$ cat config.mk
export PLATFORM = ihp-sg13g2
export DESIGN_NAME = udt_ctrl_pkt_gen
export DESIGN_NICKNAME = d
export VERILOG_FILES = /design/src/rtl/udt_pkg.sv /design/src/rtl/udt_ts_counter.sv /design/src/rtl/udt_ctrl_pkt_gen.sv
export SDC_FILE = /design/constraint.sdc
export NUM_CORES = 1
export LEC_CHECK = 0
export ABC_AREA = 0
export BUFFER_PORTS_ARGS = -buffer_cell sg13g2_buf_4
export CAP_MARGIN = 20
export CORE_UTILIZATION = 50
export CTS_CLUSTER_DIAMETER = 200
export DETAILED_ROUTE_END_ITERATION = 10
export MAX_ROUTING_LAYER = Metal4
export PLACE_DENSITY = 0.82
export SETUP_SLACK_MARGIN = 0.15
export SYNTH_ARGS = -nofsm -noshare
export SYNTH_HDL_FRONTEND = slang
export SYNTH_SLANG_ARGS = --single-unit
$ cat constraint.sdc
create_clock -name core_clk -period 2.14 [get_ports core_clk]
set_input_delay 0.642 -clock core_clk [delete_from_list [all_inputs] [get_ports core_clk]]
set_output_delay 0.642 -clock core_clk [all_outputs]
set_load 0.01 [all_outputs]
$ cat src/rtl/udt_pkg.sv
// Shared UDT control-packet types, codes and sizing.
package udt_pkg;

    localparam int unsigned UDT_TYPE_W     = 4;
    localparam int unsigned UDT_WORD_W     = 32;
    localparam int unsigned UDT_BEAT_W     = 64;
    localparam int unsigned UDT_KEEP_W     = UDT_BEAT_W / 8;
    localparam int unsigned UDT_INFO_WORDS = 12;
    localparam int unsigned UDT_INFO_W     = UDT_INFO_WORDS * UDT_WORD_W;
    localparam int unsigned UDT_BIDX_W     = 3;

    localparam logic [UDT_TYPE_W-1:0] UDT_T_HS   = 4'd0;
    localparam logic [UDT_TYPE_W-1:0] UDT_T_KA   = 4'd1;
    localparam logic [UDT_TYPE_W-1:0] UDT_T_ACK  = 4'd2;
    localparam logic [UDT_TYPE_W-1:0] UDT_T_NAK  = 4'd3;
    localparam logic [UDT_TYPE_W-1:0] UDT_T_SHUT = 4'd5;
    localparam logic [UDT_TYPE_W-1:0] UDT_T_ACK2 = 4'd6;

    localparam logic UDT_CTRL_FLAG = 1'b1;

    // Body beats (two info words per beat) for the types that carry a body
    localparam logic [UDT_BIDX_W-1:0] UDT_BODY_ACK = 3'd3;
    localparam logic [UDT_BIDX_W-1:0] UDT_BODY_HS  = 3'd6;
    localparam logic [UDT_BIDX_W-1:0] UDT_BODY_NAK = 3'd1;

    // Packed index of info word0 (occupies the top 32 bits of cmd_info)
    localparam logic [3:0] UDT_WORD0_IDX = 4'd11;

    typedef enum logic [2:0] {
        ST_INIT,
        ST_IDLE,
        ST_HDR0,
        ST_HDR1,
        ST_BODY
    } udt_ctrl_state_t;

    typedef logic [UDT_INFO_WORDS-1:0][UDT_WORD_W-1:0] udt_info_t;

    // Command fields captured at accept
    typedef struct packed {
        logic [UDT_TYPE_W-1:0] ctype;
        logic [UDT_WORD_W-1:0] ts;
        logic [UDT_WORD_W-1:0] sock;
        udt_info_t             info;
    } udt_ctrl_cmd_t;

    typedef struct packed {
        logic [UDT_BEAT_W-1:0] data;
        logic [UDT_KEEP_W-1:0] keep;
    } udt_beat_t;

    function automatic logic udt_type_supported(input logic [UDT_TYPE_W-1:0] t);
        return (t == UDT_T_HS) || (t == UDT_T_KA) || (t == UDT_T_ACK) ||
               (t == UDT_T_NAK) || (t == UDT_T_SHUT) || (t == UDT_T_ACK2);
    endfunction

    function automatic logic [UDT_BIDX_W-1:0] udt_body_beats(input logic [UDT_TYPE_W-1:0] t);
        case (t)
            UDT_T_HS:  return UDT_BODY_HS;
            UDT_T_ACK: return UDT_BODY_ACK;
            UDT_T_NAK: return UDT_BODY_NAK;
            default:   return 3'd0;
        endcase
    endfunction

endpackage

$ cat src/rtl/udt_ts_counter.sv
// Free-running microsecond timestamp: prescaler plus 32-bit wrapping counter.
module udt_ts_counter #(
    parameter int unsigned CLK_PER_US = 156
) (
    input  logic        core_clk,
    input  logic        core_rst_n,
    output logic [31:0] ts_now
);

    localparam int unsigned PRE_W = (CLK_PER_US > 1) ? $clog2(CLK_PER_US) : 1;
    localparam logic [PRE_W-1:0] PRE_MAX = PRE_W'(CLK_PER_US - 1);

    logic [PRE_W-1:0] pre;

    // Count clocks within a microsecond; bump the timestamp on the wrap
    always_ff @(posedge core_clk) begin
        if (!core_rst_n) begin
            pre    <= '0;
            ts_now <= 32'd0;
        end else if (pre == PRE_MAX) begin
            pre    <= '0;
            ts_now <= ts_now + 32'd1;
        end else begin
            pre    <= pre + PRE_W'(1);
        end
    end

endmodule

$ cat src/rtl/udt_ctrl_pkt_gen.sv
// UDT control packet builder: command latch, header/body beat mux, AXI-Stream FSM.
module udt_ctrl_pkt_gen
    import udt_pkg::*;
#(
    parameter int unsigned CLK_PER_US = 156
) (
    input  logic                  core_clk,
    input  logic                  core_rst_n,
    input  logic                  cmd_valid,
    output logic                  cmd_ready,
    input  logic [UDT_TYPE_W-1:0] cmd_type,
    input  logic [UDT_WORD_W-1:0] cmd_addl,
    input  logic [UDT_INFO_W-1:0] cmd_info,
    input  logic [UDT_WORD_W-1:0] dst_sock_id,
    output logic [UDT_BEAT_W-1:0] out_tdata,
    output logic [UDT_KEEP_W-1:0] out_tkeep,
    output logic                  out_tvalid,
    input  logic                  out_tready,
    output logic                  out_tlast,
    output logic                  err_unsup,
    output logic [UDT_WORD_W-1:0] ts_now
);

    udt_ctrl_state_t       state;
    udt_ctrl_cmd_t         cmd_q;
    logic [UDT_BIDX_W-1:0] body_n;
    logic [UDT_BIDX_W-1:0] beat_idx;
    logic [UDT_BIDX_W-1:0] nxt_idx_c;
    udt_beat_t             nxt_beat_c;
    logic                  beat_done_c;

    udt_ts_counter #(.CLK_PER_US(CLK_PER_US)) u_ts (
        .core_clk   (core_clk),
        .core_rst_n (core_rst_n),
        .ts_now     (ts_now)
    );

    // Body beat idx: two info words, or the NAK single/range special case
    function automatic udt_beat_t body_beat(input udt_ctrl_cmd_t c, input logic [UDT_BIDX_W-1:0] idx);
        udt_beat_t  b;
        logic [3:0] wi;
        wi     = 4'(UDT_WORD0_IDX - {idx, 1'b0});
        b.data = {c.info[wi], c.info[4'(wi - 4'd1)]};
        b.keep = 8'hFF;
        if ((c.ctype == UDT_T_NAK) && !c.info[UDT_WORD0_IDX][31]) begin
            b.data = {c.info[UDT_WORD0_IDX], 32'h0};
            b.keep = 8'hF0;
        end
        return b;
    endfunction

    assign cmd_ready   = (state == ST_IDLE);
    assign beat_done_c = out_tvalid && out_tready;

    // Select the body beat to present after the current one
    always_comb begin
        nxt_idx_c  = 3'd0;
        if (state == ST_BODY) begin
            nxt_idx_c = beat_idx + 3'd1;
        end
        nxt_beat_c = body_beat(cmd_q, nxt_idx_c);
    end

    // Packet FSM with registered stream outputs
    always_ff @(posedge core_clk) begin
        if (!core_rst_n) begin
            state      <= ST_INIT;
            cmd_q      <= '0;
            body_n     <= '0;
            beat_idx   <= '0;
            out_tdata  <= '0;
            out_tkeep  <= '0;
            out_tvalid <= 1'b0;
            out_tlast  <= 1'b0;
            err_unsup  <= 1'b0;
        end else begin
            err_unsup <= 1'b0;
            case (state)
                ST_INIT: state <= ST_IDLE;

                ST_IDLE: begin
                    if (cmd_valid) begin
                        if (udt_type_supported(cmd_type)) begin
                            cmd_q.ctype <= cmd_type;
                            cmd_q.ts    <= ts_now;
                            cmd_q.sock  <= dst_sock_id;
                            cmd_q.info  <= cmd_info;
                            body_n      <= udt_body_beats(cmd_type);
                            out_tdata   <= {UDT_CTRL_FLAG, 15'(cmd_type), 16'h0,
                                            ((cmd_type == UDT_T_ACK) || (cmd_type == UDT_T_ACK2))
                                                ? cmd_addl : 32'h0};
                            out_tkeep   <= 8'hFF;
                            out_tvalid  <= 1'b1;
                            out_tlast   <= 1'b0;
                            state       <= ST_HDR0;
                        end else begin
                            err_unsup   <= 1'b1;
                        end
                    end
                end

                ST_HDR0: begin
                    if (beat_done_c) begin
                        out_tdata <= {cmd_q.ts, cmd_q.sock};
                        out_tlast <= (body_n == 3'd0);
                        state     <= ST_HDR1;
                    end
                end

                ST_HDR1: begin
                    if (beat_done_c) begin
                        if (body_n == 3'd0) begin
                            out_tdata  <= '0;
                            out_tkeep  <= '0;
                            out_tvalid <= 1'b0;
                            out_tlast  <= 1'b0;
                            state      <= ST_IDLE;
                        end else begin
                            beat_idx  <= 3'd0;
                            out_tdata <= nxt_beat_c.data;
                            out_tkeep <= nxt_beat_c.keep;
                            out_tlast <= (body_n == 3'd1);
                            state     <= ST_BODY;
                        end
                    end
                end

                ST_BODY: begin
                    if (beat_done_c) begin
                        if (out_tlast) begin
                            out_tdata  <= '0;
                            out_tkeep  <= '0;
                            out_tvalid <= 1'b0;
                            out_tlast  <= 1'b0;
                            state      <= ST_IDLE;
                        end else begin
                            beat_idx  <= nxt_idx_c;
                            out_tdata <= nxt_beat_c.data;
                            out_tkeep <= nxt_beat_c.keep;
                            out_tlast <= ((beat_idx + 3'd2) == body_n);
                        end
                    end
                end

                default: state <= ST_IDLE;
            endcase
        end
    end

endmodule
Word level (Yosys, flattened, before mapping). Cells that the tools add are included.

Register bits after elaboration: 576. Bits of input ports: 456. Output and inout bits: 108. Logic and storage cells: 130.

Add/sub/neg operators: 6. $lt $le $gt $ge: 2. Equal/unequal tests: 22. Mux-type cells: 52. Bitwise logic cells: 1. Reduce and logical (&&, ||, !) cells: 22.

Operators with widths (count): 64-bit two-way mux (7); 32-bit binary-select mux with 4-bit select (2); 64-bit one-hot mux with 4 select lines (1); 32-bit two-way mux (3); 72-bit two-way mux (1); 8-bit two-way mux (6); 3-bit two-way mux (12); 32-bit by 1-bit adder with 32-bit output (second input constant) (1); 8-bit one-hot mux with 3 select lines (1); 2-bit != test (second input constant) (8); 1-bit two-way mux (14); 4-bit by 2-bit equality test with 1-bit output (second input constant) (3); 3-bit one-hot mux with 4 select lines (1); 6-bit AND reduction (2); 4-bit by 5-bit < comparator with 1-bit output (second input constant) (2); 5-bit AND reduction (2); 3-bit one-hot mux with 3 select lines (1); 8-bit by 1-bit adder with 8-bit output (second input constant) (1); 4-bit by 3-bit equality test with 1-bit output (second input constant) (2); 8-bit equality test (second input constant) (1); 7-bit AND reduction (1); 3-bit by 1-bit equality test with 1-bit output (second input constant) (2); 3-bit by 2-bit equality test with 1-bit output (second input constant) (2); 1-bit logical OR (6); 21 further kinds (23).

Logic depth before layout (Yosys ltp). Gate-level depths: netlist (run 1).

Word-level depth: 10. Gate-level depth with buffers: 12. Gate-level depth less buffers: 6.

Hierarchy. From an unflattened synthesis (run 1), not the netlist that was laid out.

Cells, all modules: 3114. Area, all modules: 51686.7 um^2.

Modules (own cells, without submodules): udt_ctrl_pkt_gen (instances 1, cells each 2891, area an instance 47900.0 um^2); udt_ts_counter (instances 1, cells each 223, area an instance 3786.7 um^2).

Least setup slack after synthesis (run 1). No wires, ideal clock.

Path type: input to register. From: input port cmd_type[0]. To: register out_tdata[43]. Data arrival time: 1.578 ns. Data required time: 2.021 ns. Setup slack: 0.443 ns. Stages on the path: 10. Path buffers: 4. Cell sequence: buf_2 xnor2_1 a21oi_2 and3_2 buf_8 nor2_1 buf_8 buf_4 o21ai_1 a21o_1.

Longest elaborated chain between the ends: 8.

Ends and longest elaborated chain: start, declared (line udt_ctrl_pkt_gen.sv:11) `input logic [UDT_TYPE_W-1:0] cmd_type,`; 4-bit by 1-bit equality test with 1-bit output / 4-bit logical NOT (equally long branches) (line udt_pkg.sv:53) `return (t == UDT_T_HS) || (t == UDT_T_KA) || (t == UDT_T_ACK) ||`; 1-bit logical OR (3 in a row) (line udt_pkg.sv:53); 1-bit logical OR (line udt_pkg.sv:54) `(t == UDT_T_NAK) || (t == UDT_T_SHUT) || (t == UDT_T_ACK2);`; 1-bit logical OR (*) (line udt_pkg.sv:54); 2-bit by 1-bit != test with 1-bit output (no source line) (*); 6-bit AND reduction (no source line) (*); end signal, assigned (line udt_ctrl_pkt_gen.sv:89) `out_tdata <= {UDT_CTRL_FLAG, 15'(cmd_type), 16'h0,`; end signal, assigned (line udt_ctrl_pkt_gen.sv:104) `out_tdata <= {cmd_q.ts, cmd_q.sock};`; end signal, assigned (line udt_ctrl_pkt_gen.sv:120) `out_tdata <= nxt_beat_c.data;`; end, declared (line udt_ctrl_pkt_gen.sv:15) `output logic [UDT_BEAT_W-1:0] out_tdata,`.

Mark *: on every way between the ends. The rest lies on a longest branch, timed or not. A chain may end at the register's enable or synchronous reset.

Worst setup path in the final report (run 1).
From: register beat_idx[2]. To: register out_tdata[55].

Longest elaborated chain between the ends: 9.

Ends and longest elaborated chain: start, declared (line udt_ctrl_pkt_gen.sv:27) `logic [UDT_BIDX_W-1:0] beat_idx;`; start signal, assigned (line udt_ctrl_pkt_gen.sv:137) `beat_idx <= nxt_idx_c;`; 3-bit by 1-bit adder with 3-bit output (*) (line udt_ctrl_pkt_gen.sv:59) `nxt_idx_c = beat_idx + 3'd1;`; 3-bit two-way mux (*) (line udt_ctrl_pkt_gen.sv:58) `if (state == ST_BODY) begin`; 4-bit subtractor (*) (line udt_ctrl_pkt_gen.sv:42) `wi = 4'(UDT_WORD0_IDX - {idx, 1'b0});`; 32-bit binary-select mux with 4-bit select (*) (line udt_ctrl_pkt_gen.sv:43) `b.data = {c.info[wi], c.info[4'(wi - 4'd1)]};`; 32-bit two-way mux (not written as such) (*) (line udt_ctrl_pkt_gen.sv:43); 72-bit two-way mux (*) (line udt_ctrl_pkt_gen.sv:45) `if ((c.ctype == UDT_T_NAK) && !c.info[UDT_WORD0_IDX][31]) begin`; 64-bit two-way mux (on tied branches) (line udt_ctrl_pkt_gen.sv:130, udt_ctrl_pkt_gen.sv:112); 64-bit two-way mux (on tied branches) (line udt_ctrl_pkt_gen.sv:129, udt_ctrl_pkt_gen.sv:111); 64-bit one-hot mux with 4 select lines (*) (line udt_ctrl_pkt_gen.sv:78) `case (state)`; end signal, assigned (line udt_ctrl_pkt_gen.sv:89); end signal, assigned (line udt_ctrl_pkt_gen.sv:104); end signal, assigned (line udt_ctrl_pkt_gen.sv:138) `out_tdata <= nxt_beat_c.data;`.

Mark *: on every way between the ends. The rest lies on a longest branch, timed or not. The select of a mux whose other input is x is not followed.

==> impl_metrics.tcl, run 1 <==
set metrics [dict create \
    yosysWarningCount 1 \
    num_vias 26080 \
    synth.top_cell.area_share_pct 53.46 \
    place_ws_ns 0.06645 \
    crit_type "reg2reg" \
    min-delay-path-class "reg2reg" \
    drc_errors 0 \
    place_area_um2 65050 \
    first_pass_iters 5 \
    place.port_buffers 563 \
    initial_utilization_pct 50.41 \
    drt-total-wl_mm 141.9 \
    status "finished with violations" \
    synthTopCellsByArea "dfrbpq_1 53%, nand2_1 14%, a21oi_1 9.5%" \
    dp.final_hpwl_mm 116.5 \
    r2r_cells 9 \
    finalInstanceArea_um2 69520 \
    insertion_delay_ns 0.34 \
    power_mw 26.38 \
    holdPathStages 2 \
    setup_viol 0 \
    grt_pass1_vias 27280 \
    finalCritPeriodShare_pct 90.15 \
    antenna_found_initial 0 \
    cts.sinks 570 \
    fin_skew_ns 0.01066 \
    postCtsHoldBufs 0 \
    ys_seq_area_share_pct 53.46 \
    fp.dieH_um 358.2 \
    syn-cell-area_um2 52240 \
    clockRootBuffer "buf_16" \
    ir_worst_vdd_v 0.01569 \
    finalCoreUtilization_pct 67.08 \
    area_growth_pct 33.08 \
    globalRoute.totalOverflow 0 \
    drv_cap 0 \
    period_needed_ns 1.929 \
    cts_tree "built" \
    core-area_um2 103600 \
    grt_max_degree 17 \
    cts.htree.levels 4 \
    rows 85 \
    grt_util_all_layers_pct 19.45 \
    path_max_fanout 8 \
    fin_nets 5061 \
    ys.flop_type "dfrbpq_1" \
    synth_area_leader_cell "dfrbpq_1" \
    slew_violations 0 \
    drive_above_1_share_pct 17.15 \
    syn_inst 3244 \
    drv_fanout 1 \
    arrival_ns 2.15 \
    drt_iter0_drc 1743 \
    synth.most_common_cell "nand2_1" \
    insertedDiodeCount 0 \
    io_pins 564 \
    viasPerCell 5.655 \
    max_freq_ghz 0.5183 \
    clockBufferDepth 3 \
    grt_pass1_wl_mm 206.1 \
    synth_seq_cells 570 \
    final.setup.worst_slack_ns 0.2107 \
    syn_avg_cell_area_um2 16.10 \
    end_kind "flop" \
    taps 0 \
    die_width_um 358.2 \
    synthDistinctLibCells 40 \
    post_drt_wl_per_cell_um 30.76 \
    slew_headroom_pct 83.39 \
    worstMarginPinSlew_ns 0.4165 \
    rsz0062_at_grt "yes" \
    numCtsBuffers 89 \
    clk_pin_slew_ns 0.03 \
    crit_required_ns 2.36 \
    fin_tns_setup_ns 0 \
    gp_congestion 0.7796 \
    power_per_cell_area_nw_per_um2 379.4 \
    ant_nets 0 \
    cp-start-kind "flop" \
    finalHoldViolCount 0 \
    synth_common_cells "982 x nand2_1, 570 x dfrbpq_1, 546 x a21oi_1, 148 x o21ai_1, 135 x buf_2" \
    violations "fanout limit" \
    p_leak_nw 2607 \
    dieArea_um2 128300 \
]
repair_timing:
| item | in CTS | in global routing |
|---|---|---|
| setup buffers | 0 | 1 |
| resized for setup | 0 | 3 |
| endpoints found under the setup margin | 0 | 23 |
worst max-delay path, stage by stage, from the launching register on:
cell and delay, ns:
dfrbpq_1 0.28, buf_1 0.15, inv_1 0.13, nand2_2 0.11
a21oi_2 0.10, buf_8 0.11, buf_1 0.21, a22oi_1 0.24
a221oi_1 0.33, a21o_1 0.14
metrics by stage:
stage | hold slack, ns | instances
floorplan | 0.2683 | 3813
global placement | 0.2829 | 4512
detailed placement | 0.2877 | 4513
CTS | 0.2945 | 4611
global route | 0.3068 | 4612
finish | 0.2928 | 4612
kinds of logic after synthesis:
logic type,synth area share [%]
buffers and inverters,7.562
xor gates and xnor gates,1.167
AOI/OAI and AO/OA,17.55
DFF,53.46
muxes,1.806
other,0.01389
and+or+nand+nor,18.45
report_power, final:
group / internal [mW] / switching, mW
Sequential: 14.8 / 0.110
Combinational: 0.709 / 0.788
Clock: 6.64 / 3.32
Total: 22.2 / 4.22
layer usage:
| layer | GRT usage [%] | wire length, um | vias up |
|---|---|---|---|
| Metal1 | - | - | 13540 |
| Metal2 | 29.81 | 62730 | 11810 |
| Metal3 | 26.61 | 74430 | 723 |
| Metal4 | 0.1579 | 4716 | 0 |
| Metal5 | - | 0 | - |
path summary, 6_finish.rpt:
path          startpoint  slack [ns]       endpoint
max          beat_idx[2]        0.21  out_tdata[55]
min           cmd_q[177]        0.29     cmd_q[177]
max reg2reg  beat_idx[2]        0.21  out_tdata[55]
min reg2reg   cmd_q[177]        0.29     cmd_q[177]
final cells by class:
class / count / area [um^2]
multi-input cells: 2256 / 20360
repair buffers: 1024 / 12140
fillers: 4915 / 34120
flip-flops and latches: 570 / 27920
tie cells: 570 / 4137
clock buffers: 98 / 4445
inverters: 94 / 513.5
flip-flops by register name (all words and copies together) (netlist names):
| signal | cells |
|---|---|
| beat_idx | 3 |
| body_n | 3 |
| cmd_q | 452 |
| err_unsup | 1 |
| out_tdata | 64 |
| out_tkeep | 2 |
| out_tlast | 1 |
| out_tvalid | 1 |
| state | 3 |
| u_ts.pre | 8 |
| u_ts.ts_now | 32 |
layout by cell type, fill, tap and decap left out, types with 19 or more instances in the layout:
cell | Yosys | final
a21o_1 | 42 | 41
a21oi_1 | 546 | 546
a221oi_1 | 94 | 94
a22oi_1 | 87 | 87
and2_1 | 24 | 24
buf_1 | 111 | 365
buf_16 | 2 | 99
buf_2 | 135 | 54
buf_4 | 50 | 583
buf_8 | 25 | 21
dfrbpq_1 | 570 | 570
inv_1 | 93 | 93
mux2_1 | 52 | 52
nand2_1 | 982 | 982
nand3_1 | 69 | 69
nor2_1 | 61 | 61
o21ai_1 | 148 | 148
tiehi | 1 | 570
xnor2_1 | 19 | 19
xor2_1 | 23 | 23
Power figures use the tool's default switching activity.
==> run 2, diff against run 1 <==
--- a/config.mk
+++ b/config.mk
@@ -9,6 +9,7 @@
 export BUFFER_PORTS_ARGS = -buffer_cell sg13g2_buf_4
 export CAP_MARGIN = 20
 export CORE_UTILIZATION = 50
+export CTS_BUF_LIST = sg13g2_buf_8
 export CTS_CLUSTER_DIAMETER = 200
 export DETAILED_ROUTE_END_ITERATION = 10
 export MAX_ROUTING_LAYER = Metal4
==> run 2 against run 1 <==
Net effect:
- clock power down 39%
- sequential share of layout area up 1.3 points
- combinational power about the same
- final area down 3.0%
- the run still ends with fanout limit unresolved
- sequential power about the same
- critical path depth up 1
- cell count about the same
- power down 15%
- register-to-register slack better by 0.08 ns
- global-route usage down 0.26 points
- routed wire length down 1.3%
==> impl_metrics.tcl, run 2 (same netlist as run 1, synthesis figures left out) <==
set metrics [dict create \
    crit_type "reg2reg" \
    globalRoute.totalOverflow 0 \
    antenna_found_initial 0 \
    cts_tree "built" \
    path_max_fanout 8 \
    ant_nets 0 \
    dieArea_um2 128300 \
    p_leak_nw 2662 \
    ir_worst_vdd_v 0.01508 \
    io_pins 564 \
    viasPerCell 5.623 \
    area_growth_pct 29.06 \
    slew_violations 0 \
    finalCritPeriodShare_pct 86.41 \
    drc_errors 0 \
    clockBufferDepth 3 \
    crit_required_ns 2.40 \
    end_kind "flop" \
    period_needed_ns 1.849 \
    first_pass_iters 5 \
    clockRootBuffer "buf_8" \
    worstMarginPinSlew_ns 0.4246 \
    numCtsBuffers 89 \
    initial_utilization_pct 50.41 \
    drt-total-wl_mm 140.1 \
    grt_max_degree 17 \
    power_mw 22.48 \
    place_ws_ns 0.06645 \
    rsz0062_at_grt "no" \
    insertedDiodeCount 0 \
    gp_congestion 0.7796 \
    drt_iter0_drc 1639 \
    violations "fanout limit" \
    reg.largest.list "cmd_q: 452 flops, out_tdata: 64 flops, u_ts.ts_now: 32 flops" \
    fin_nets 5063 \
    drv_cap 0 \
    setup_viol 0 \
    fp.dieH_um 358.2 \
    max_freq_ghz 0.5408 \
    status "finished with violations" \
    post_drt_wl_per_cell_um 30.36 \
    top_register "cmd_q" \
    cts.sinks 570 \
    whs_ns 0.2925 \
    drive_above_1_share_pct 17.23 \
    fin_skew_ns 0.01346 \
    arrival_ns 2.11 \
    dp.final_hpwl_mm 116.5 \
    final_cell_mix "981 x nand2_1, 583 x buf_4, 570 x dfrbpq_1, 570 x tiehi, 546 x a21oi_1" \
    cts.htree.levels 4 \
    grt_pass1_vias 27290 \
    drv_fanout 1 \
    rows 85 \
    core-area_um2 103600 \
    finalHoldViolCount 0 \
    fin_tns_setup_ns 0 \
    min-delay-path-class "reg2reg" \
    grt_pass1_wl_mm 203.9 \
    reg2reg_setup_slack_ns 0.29 \
    place.port_buffers 563 \
    insertion_delay_ns 0.39 \
    num_vias 25950 \
    largest_register_ffs 452 \
    cp-start-kind "flop" \
    power_per_cell_area_nw_per_um2 333.4 \
    final.setup.worst_slack_ns 0.2909 \
    slew_headroom_pct 83.07 \
    die_width_um 358.2 \
    grt_util_all_layers_pct 19.19 \
    taps 0 \
    clk_pin_slew_ns 0.04 \
    layout_commonest_cell "nand2_1" \
]
[run 2: cell count changes in the layout (fill, tap and decap cells not counted)]
cell     change
nand2_1      -1
buf_8       +98
buf_16      -98
buf_1        -1
nand2_2      +1
inv_8        +1
buf_2        +2
[run 2: path summary, 6_finish.rpt]
kind	from	end	cells after the start
max	beat_idx[0]	out_tdata[56]	10
min	cmd_q[445]	out_tdata[61]	2
max reg2reg	beat_idx[0]	out_tdata[56]	10
min reg2reg	cmd_q[445]	out_tdata[61]	2
[run 2: final cells by class]
cell class	count	area [um^2]
Clock buffer	97	2288
Clock inverter	1	18.14
Fill cell	5130	36220
Inverter	94	513.5
Multi-Input combinational cell	2256	20360
Sequential cell	570	27920
Tie cell	570	4137
Timing Repair Buffer	1026	12180
[run 2: power by group]
part	internal, mW	switching, mW	total (mW)
logic	0.709	0.782	1.49
registers	14.8	0.109	14.9
clock network	3.34	2.76	6.11
total	18.8	3.65	22.5
[run 2: worst max-delay path: stages, from the launching register on]
cell and delay (ns):
dfrbpq_1 0.26, buf_1 0.21, nor2_2 0.16, and3_2 0.24, buf_8 0.11, buf_2 0.14
buf_1 0.15, buf_8 0.11, a22oi_1 0.07, a221oi_1 0.17, a21o_1 0.11
[run 2: routing by layer]
metal	vias to the layer above	wire length [um]	GRT usage (%)
Metal1	13560	-	-
Metal2	11750	61860	28.89
Metal3	636	74490	26.73
Metal4	0	3750	0.06908
Metal5	-	0	-
[run 2: repair_timing]
action / 4_1_cts / 5_1_grt
gates cloned: 0 / 0
setup buffers: 0 / 3
resized for setup: 1 / 4
setup endpoints to repair: 1 / 22
pin swaps: 0 / 4
hold buffers: 0 / 0
[run 2: stage by stage]
step	area, um^2	util, %	cells
final	67420	65.05	4614
after CTS	67360	64.99	4611
after global placement	65040	62.76	4512
after global routing	67420	65.05	4614
after floorplan	56370	-	3813
after detailed placement	65050	62.76	4513
==> run 3, diff against run 2 <==
--- a/config.mk
+++ b/config.mk
@@ -18,3 +18,4 @@
 export SYNTH_ARGS = -nofsm -noshare
 export SYNTH_HDL_FRONTEND = slang
 export SYNTH_SLANG_ARGS = --single-unit
+export TNS_END_PERCENT = 5
==> constraint.sdc (replaced) <==
create_clock -name core_clk -period 2.2 [get_ports core_clk]
set_input_delay 0.66 -clock core_clk [delete_from_list [all_inputs] [get_ports core_clk]]
set_output_delay 0.66 -clock core_clk [all_outputs]
set_load 0.01 [all_outputs]
==> run 3 against run 2 <==
Net effect:
- critical path depth decreased by 1
- die area is the same
- critical path type unchanged
- final area decreased by 0.18%
- register-to-register slack worse by 0.08 ns
- clock skew barely moved
- the run still ends with fanout limit unresolved
- worst hold slack got worse by 0.0032 ns
==> impl_metrics.tcl, run 3 (same netlist as run 1, synthesis figures left out) <==
set metrics [dict create \
    status "finished with violations" \
    violations "fanout limit" \
    drt-total-wl_mm 139.8 \
    min-delay-path-class "reg2reg" \
    clockRootBuffer "buf_8" \
    path_max_fanout 8 \
    p_switching_mw 3.548 \
    pwr-share-comb_pct 6.6 \
    cts_tree "built" \
    period_needed_ns 1.993 \
    layout.cells.non_filler 4623 \
    fill_cells 5112 \
    post_drt_wl_per_cell_um 30.23 \
    cp_slowest_stage_delay_ns 0.26 \
    rows 85 \
    sw_frac_of_total_pct 16.24 \
    clockPowerShare_pct 27.2 \
    crit_type "reg2reg" \
    wirelength_metal2_mm 61.00 \
    antenna_found_initial 0 \
    fin_nets 5072 \
    end_kind "flop" \
    numCtsBuffers 89 \
    dp_cells 4524 \
    dieArea_um2 128300 \
    finalCritPeriodShare_pct 90.57 \
    grt_pass1_wl_mm 203.7 \
    insertion_delay_ns 0.39 \
    final_cell_mix "982 x nand2_1, 577 x buf_4, 570 x dfrbpq_1, 570 x tiehi, 546 x a21oi_1" \
    cpMaxStageDelayCell "a221oi_1" \
    globalRoute.totalOverflow 0 \
    place.port_buffers 563 \
    crit_required_ns 2.46 \
    dp.final_hpwl_mm 116.2 \
    max_freq_ghz 0.5019 \
    layout_commonest_cell "nand2_1" \
    insertedDiodeCount 0 \
    fin_skew_ns 0.01350 \
    initial_utilization_pct 50.41 \
    setup_viol 0 \
    ir_worst_vdd_v 0.007842 \
    drv_fanout 1 \
    grt_util_all_layers_pct 19.21 \
    core-area_um2 103600 \
    cp_cell_sequence "nor2_2 > buf_1 > nand2_2 > nor2b_2 > buf_8 > buf_8 > a22oi_1 > a221oi_1 > a21o_1" \
    first_pass_iters 5 \
    drt_iter0_drc 1530 \
    worstMarginPinSlew_ns 0.4938 \
    p_leak_nw 2670 \
    clk_pin_slew_ns 0.04 \
    gp_congestion 0.7749 \
    num_vias 25910 \
    seqPwrFrac_pct 66.2 \
    top_register "cmd_q" \
    postCtsHoldBufs 0 \
    clockBufferDepth 3 \
    wl_metal3_mm 74.39 \
    wl_metal4_mm 4.372 \
    crit_top_cell "buf_8" \
    slew_headroom_pct 80.31 \
    slew_violations 0 \
    drc_errors 0 \
    finalCoreUtilization_pct 64.94 \
    fin_tns_setup_ns 0 \
    power.internal_mw 18.30 \
    viasPerCell 5.604 \
    die_width_um 358.2 \
    finalHoldViolCount 0 \
    arrival_ns 2.25 \
    drive_above_1_share_pct 16.68 \
    grt_pass1_vias 27210 \
    drv_cap 0 \
    grt_max_degree 17 \
    cts.htree.levels 4 \
    rsz0062_at_grt "yes" \
    power_mw 21.85 \
    cp-start-kind "flop" \
    fp.dieH_um 358.2 \
    area_growth_pct 28.83 \
    taps 0 \
    power_per_cell_area_nw_per_um2 324.7 \
    ant_nets 0 \
    cts.sinks 570 \
    reg.largest.list "cmd_q: 452 flops, out_tdata: 64 flops, u_ts.ts_now: 32 flops" \
    largest_register_ffs 452 \
    io_pins 564 \
]
[run 3: changes by cell type in the layout (fill, tap and decap cells not counted)]
| cell | change |
|---|---|
| buf_4 | -6 |
| nand2_1 | +1 |
| nand2_2 | -1 |
| buf_1 | +31 |
| a21o_1 | +1 |
| a21o_2 | -1 |
| buf_16 | -1 |
| buf_8 | -5 |
| buf_2 | -10 |
[run 3: power groups by stage]
| stage | Clock [mW] | Sequential [mW] | Combinational, mW |
|---|---|---|---|
| floorplan | 0 | 14.6 | 0.641 |
| global placement | 0 | 14.6 | 1.38 |
| detailed placement | 0 | 14.6 | 1.40 |
| CTS | 5.93 | 14.5 | 1.41 |
| global route | 6.30 | 14.5 | 1.57 |
| finish | 5.94 | 14.5 | 1.44 |
[run 3: critical path, delay by kind of cell (launching register included)]
| family | cells | cell delay (ns) |
|---|---|---|
| buffers and inverters | 3 | 0.49 |
| flip-flops | 1 | 0.24 |
| AND/OR/NAND/NOR | 3 | 0.65 |
| AO/OA/AOI/OAI | 3 | 0.48 |
[run 3: area by class of cell]
type | instances | area, um^2 | share of cell area (%)
flip-flops and latches | 570 | 27920 | 41.49
multi-input cells | 2256 | 20360 | 30.25
repair buffers | 1035 | 12060 | 17.92
tie cells | 570 | 4137 | 6.147
clock buffers | 97 | 2288 | 3.400
inverters | 94 | 513.5 | 0.7630
clock inverters | 1 | 18.14 | 0.02696
[run 3: path summary, 6_finish.rpt]
check	startpoint	endpoint	cells after the start	slack [ns]
worst max-delay path	state[0]	out_tdata[44]	9	0.21
worst min-delay path	cmd_q[445]	out_tdata[61]	2	0.29
worst max register to register	state[0]	out_tdata[44]	9	0.21
worst min register to register	cmd_q[445]	out_tdata[61]	2	0.29
[run 3: through the flow]
step	hold slack, ns	setup slack, ns	area, um^2
5_1_grt	0.2898	0.09008	67300
6_report	0.2894	0.2074	67300
3_3_place_gp	0.2775	0.2232	64960
4_1_cts	0.2835	0.1940	67270
2_1_floorplan	0.2683	0.4846	56370
3_5_place_dp	0.2851	0.04913	64970
[run 3: timing repair]
action	4_1_cts	5_1_grt
setup buffers	0	1
endpoints found under the setup margin	0	24
hold endpoints to repair	0	0
resized for setup	0	1
[run 3: routing by layer]
layer / track usage [%] / share of wire (%) / up-vias
Metal3: 26.78 / 53 / 669
Metal2: 28.70 / 44 / 11650
Metal5: - / 0 / -
Metal1: - / - / 13590
Metal4: 0.2796 / 3.1 / 0
